===== config.mk =====
export PLATFORM = ihp-sg13g2
export DESIGN_NAME = threshold_reset_scheduler
export DESIGN_NICKNAME = d
export VERILOG_FILES = /design/src/rtl/threshold_reset_scheduler.sv
export SDC_FILE = /design/constraint.sdc
export NUM_CORES = 1
export LEC_CHECK = 0
export BUFFER_PORTS_ARGS = -buffer_cell sg13g2_buf_2
export CAP_MARGIN = 20
export CORE_AREA = 20 20 84 87
export CTS_CLUSTER_DIAMETER = 30
export DETAILED_ROUTE_END_ITERATION = 8
export DIE_AREA = 0 0 104 107
export GPL_ROUTABILITY_DRIVEN = 1
export PLACE_DENSITY = 0.81
export SYNTH_ARGS = -nofsm -noshare
export SYNTH_HDL_FRONTEND = slang
export SYNTH_SLANG_ARGS = --single-unit

===== constraint.sdc =====
create_clock -name clk -period 2.4 [get_ports clk]
set_input_delay 0.72 -clock clk [delete_from_list [all_inputs] [get_ports clk]]
set_output_delay 0.72 -clock clk [all_outputs]
set_load 0.02 [all_outputs]

===== src/rtl/threshold_reset_scheduler.sv =====
// rtl/threshold_reset_scheduler.sv - event counter with threshold-triggered, fixed-latency clear
module threshold_reset_scheduler #(
    parameter int CNT_W       = 4,
    parameter int RESET_DELAY = 2,
    parameter int THR_INIT    = 8,
    parameter int EVT_W       = 8
) (
    input  logic             clk,
    input  logic             rst,
    input  logic             inc,
    input  logic             soft_clr,
    input  logic             cfg_valid,
    input  logic [CNT_W-1:0] cfg_threshold,
    output logic             cfg_ready,
    output logic [CNT_W-1:0] count,
    output logic             over,
    output logic             clr,
    output logic             wrap,
    output logic             inc_drop,
    output logic [EVT_W-1:0] clr_events
);

    typedef enum logic {RUN, PEND} state_t;

    localparam logic [CNT_W-1:0] CNT_MAX  = '1;
    localparam logic [CNT_W-1:0] THR_RST  = CNT_W'(THR_INIT);
    localparam logic [3:0]       DELAY_M1 = 4'(RESET_DELAY - 1);
    localparam logic [EVT_W-1:0] EVT_MAX  = '1;

    state_t           state, state_nxt;
    logic [3:0]       timer, timer_nxt;
    logic [CNT_W-1:0] threshold;
    logic [CNT_W-1:0] count_nxt;
    logic             wrap_nxt;
    logic             drop_nxt;
    logic             evt_inc;
    logic             cfg_fire;

    assign over      = (state == RUN) && (count > threshold);
    assign clr       = (state == RUN) ? (over && (RESET_DELAY == 1)) : (timer == 4'd1);
    assign cfg_ready = !rst && (state == RUN) && !over && !soft_clr;
    assign cfg_fire  = cfg_valid && cfg_ready;

    always_comb begin
        state_nxt = state;
        timer_nxt = timer;
        count_nxt = count;
        wrap_nxt  = 1'b0;
        drop_nxt  = 1'b0;
        evt_inc   = 1'b0;
        if (soft_clr) begin
            state_nxt = RUN;
            timer_nxt = 4'd0;
            count_nxt = '0;
        end else if (state == RUN) begin
            if (over) begin
                // The over cycle already freezes the counter, so its inc is dropped too.
                drop_nxt = inc;
                if (RESET_DELAY == 1) begin
                    count_nxt = '0;
                    evt_inc   = 1'b1;
                end else begin
                    state_nxt = PEND;
                    timer_nxt = DELAY_M1;
                end
            end else if (inc) begin
                count_nxt = count + 1'b1;
                wrap_nxt  = (count == CNT_MAX);
            end
        end else begin
            drop_nxt  = inc;
            timer_nxt = timer - 4'd1;
            if (timer == 4'd1) begin
                count_nxt = '0;
                state_nxt = RUN;
                evt_inc   = 1'b1;
            end
        end
    end

    always_ff @(posedge clk) begin
        if (rst) begin
            state      <= RUN;
            timer      <= 4'd0;
            count      <= '0;
            threshold  <= THR_RST;
            wrap       <= 1'b0;
            inc_drop   <= 1'b0;
            clr_events <= '0;
        end else begin
            state    <= state_nxt;
            timer    <= timer_nxt;
            count    <= count_nxt;
            wrap     <= wrap_nxt;
            inc_drop <= drop_nxt;
            if (cfg_fire)
                threshold <= cfg_threshold;
            if (evt_inc && (clr_events != EVT_MAX))
                clr_events <= clr_events + 1'b1;
        end
    end

endmodule


==> impl_metrics.ini <==
[floorplan]
die_area_mm2 = 0.01113
num_rows = 17
start_util_pct = 54.14
coreArea_mm2 = 0.004102
fp.dieH_um = 107
taps = 0
die_width_um = 104
io_pins = 26

[final_layout]
nNetsFinal = 200
fin_util_pct = 64.26
diodes = 0
syn_to_final_growth_pct = 18.71
final_area_mm2 = 0.002636
drive_gt1_share_pct = 16.32

[synthesis]
seq_area_frac_synth_pct = 50.74
synthDominantCellAreaShare_pct = 50.74
yosys_warnings = 1
yosysUniqueCellTypes = 26
synth_common_cells = dfrbpq_1, inv_1, nor2_1, nor3_1
ys_seq_elements = 23
synth.area.top_cells = dfrbpq_1, nor2_1, inv_1
syn_area_mm2 = 0.002221
ys.flop_type = dfrbpq_1
synth_cells = 138
yosysMostFrequentCell = dfrbpq_1
yosysTopAreaCell = dfrbpq_1
syn_avg_cell_area_um2 = 16.09

[sta]
slew_headroom_pct = 84.49
worst_pin_slew_ns = 0.3890
finalSetupViolCount = 0
period_needed_ns = 2.008
rsz0062_at_grt = no
fmax_mhz = 498.0
drv_fanout = 0
hold_ws_ns = 0.3281
finClkSkew_ns = 0.005041
slew_violations = 0
setup_tns_ns = 0
period_share_pct = 83.67
finalHoldViolations = 0

[global_routing]
grt_usage_pct = 5.067
grt-ovfl-total = 0
grt_start_max_net_pins = 9
grt_pass1_wl_um = 6084
first_global_vias = 1002
antenna_found_initial = 0

[detailed_routing]
routed_wl_um = 3854
metal3WireLength_um = 1503
drc_errors = 0
routed-wl-metal4_um = 78
num_vias = 1038
first_iter_violations = 99
ant_nets = 0
post_drt_wl_per_cell_um = 20.28
dr.pass1.iters = 4
wl_metal2_um = 2272
via_per_inst = 5.463

[clock_network]
cts_made_buffers = 5
postCtsSetupBuffers = 0
post_cts_resized = 0
clk_path_buf_depth = 2
insertion_delay_ns = 0.19
cts_tree = built
cts_sinks = 23
cts_hold_buf = 0
h-tree-depth = 2
clk_pin_slew_worst_paths_ns = 0.07
cts-root-buf = buf_2

[placed_design]
placed_area_mm2 = 0.002586
gp_congestion = 0.5085
dpl.hpwl_um = 3111
port_buffers = 25

[job]
drv_cap = 0

[power_and_ir_drop]
peakVddDrop_mv = 1.919
power_frac_seq_pct = 76.8
clkPwrFrac_pct = 18.6
p_leak_nw = 100.8
power_density_mw_per_mm2 = 256.8
swShare_pct = 15.32
combPwrFrac_pct = 4.6
p_int_mw = 0.5731
p_sw_mw = 0.1037

[setup_path]
worst-path-max-fanout = 7
start_kind = register
critPathRequiredTime_ns = 1.68
crit_arrival_ns = 1.29
critical_path.endpoint_type = primary output
worst-setup-path-type = register to primary output

[status]
status = finished, final reports clean

[hold_path]
hold_class = register to register
placed cells by master, fill, tap and decap left out, types with 2 or more instances in the layout:
master / count
nand3_1: 3
nor3_1: 8
xnor2_1: 6
nand4_1: 3
nor4_1: 3
or2_1: 5
nor2b_1: 6
o21ai_1: 6
inv_1: 17
tiehi: 23
a21oi_1: 7
mux2_1: 4
and2_1: 3
buf_1: 5
nand2b_1: 2
a221oi_1: 4
dfrbpq_1: 23
buf_2: 30
nor2_1: 16
nand2_1: 7
or4_1: 2
nand3b_1: 3
per-stage QoR:
stage	instances	total power [mW]	worst slack [ns]
6_report	190	0.6770	0.3920
2_1_floorplan	160	0.5499	0.4885
3_3_place_gp	184	0.5596	0.5325
4_1_cts	190	0.6772	0.3787
5_1_grt	190	0.6927	0.2485
3_5_place_dp	184	0.5608	0.5147
final timing paths:
kind	start	endpoint	slack [ns]	cells after the start
setup / recovery	count[0]	cfg_ready	0.39	5
setup reg to reg	count[0]	count[3]	0.95	6
hold / removal	clr_events[7]	clr_events[7]	0.33	2
hold reg to reg	clr_events[7]	clr_events[7]	0.33	2
final cells by class:
cell class | count | area [um^2]
clock buffer | 5 | 45.36
clock inverter | 1 | 5.443
fill | 214 | 1466
inverter | 16 | 87.09
multi-input combinational | 92 | 941.7
sequential | 23 | 1127
tie | 23 | 166.9
timing repair buffer | 30 | 263.1
metal layers:
| layer | GRT usage [%] | part of all wire (%) | vias up |
|---|---|---|---|
| Metal3 | 6.956 | 39 | 17 |
| Metal5 | 0 | 0 | - |
| Metal1 | - | - | 561 |
| Metal2 | 14.50 | 59 | 460 |
| Metal4 | 0 | 2.0 | 0 |
state kept, by name, summed over array words and instances, names as in the netlist:
name,cells
clr_events,8
count,4
threshold,4
timer,4
inc_drop,1
state,1
wrap,1
critical path, cell delays in order, from the launching register on:
cell and delay (ns):
dfrbpq_1 0.26, nor2b_1 0.15, a221oi_1 0.09, a221oi_1 0.36
nor3_1 0.11, buf_2 0.12
power groups by stage:
stage / Clock (mW) / Combinational, mW / Sequential (mW)
3_3_place_gp: 0 / 0.0290 / 0.531
4_1_cts: 0.127 / 0.0301 / 0.520
5_1_grt: 0.138 / 0.0347 / 0.519
2_1_floorplan: 0 / 0.0194 / 0.531
3_5_place_dp: 0 / 0.0301 / 0.531
6_report: 0.126 / 0.0311 / 0.520
cells by family after synthesis:
kind of cell | after synthesis | synth area share, %
xor+xnor | 7 | 4.575
compound gates | 18 | 8.497
mux | 4 | 3.268
simple gates | 63 | 26.06
buf+inv | 22 | 6.536
flops | 23 | 50.74
other cells | 1 | 0.3268
(Power assumes the default switching activity.)
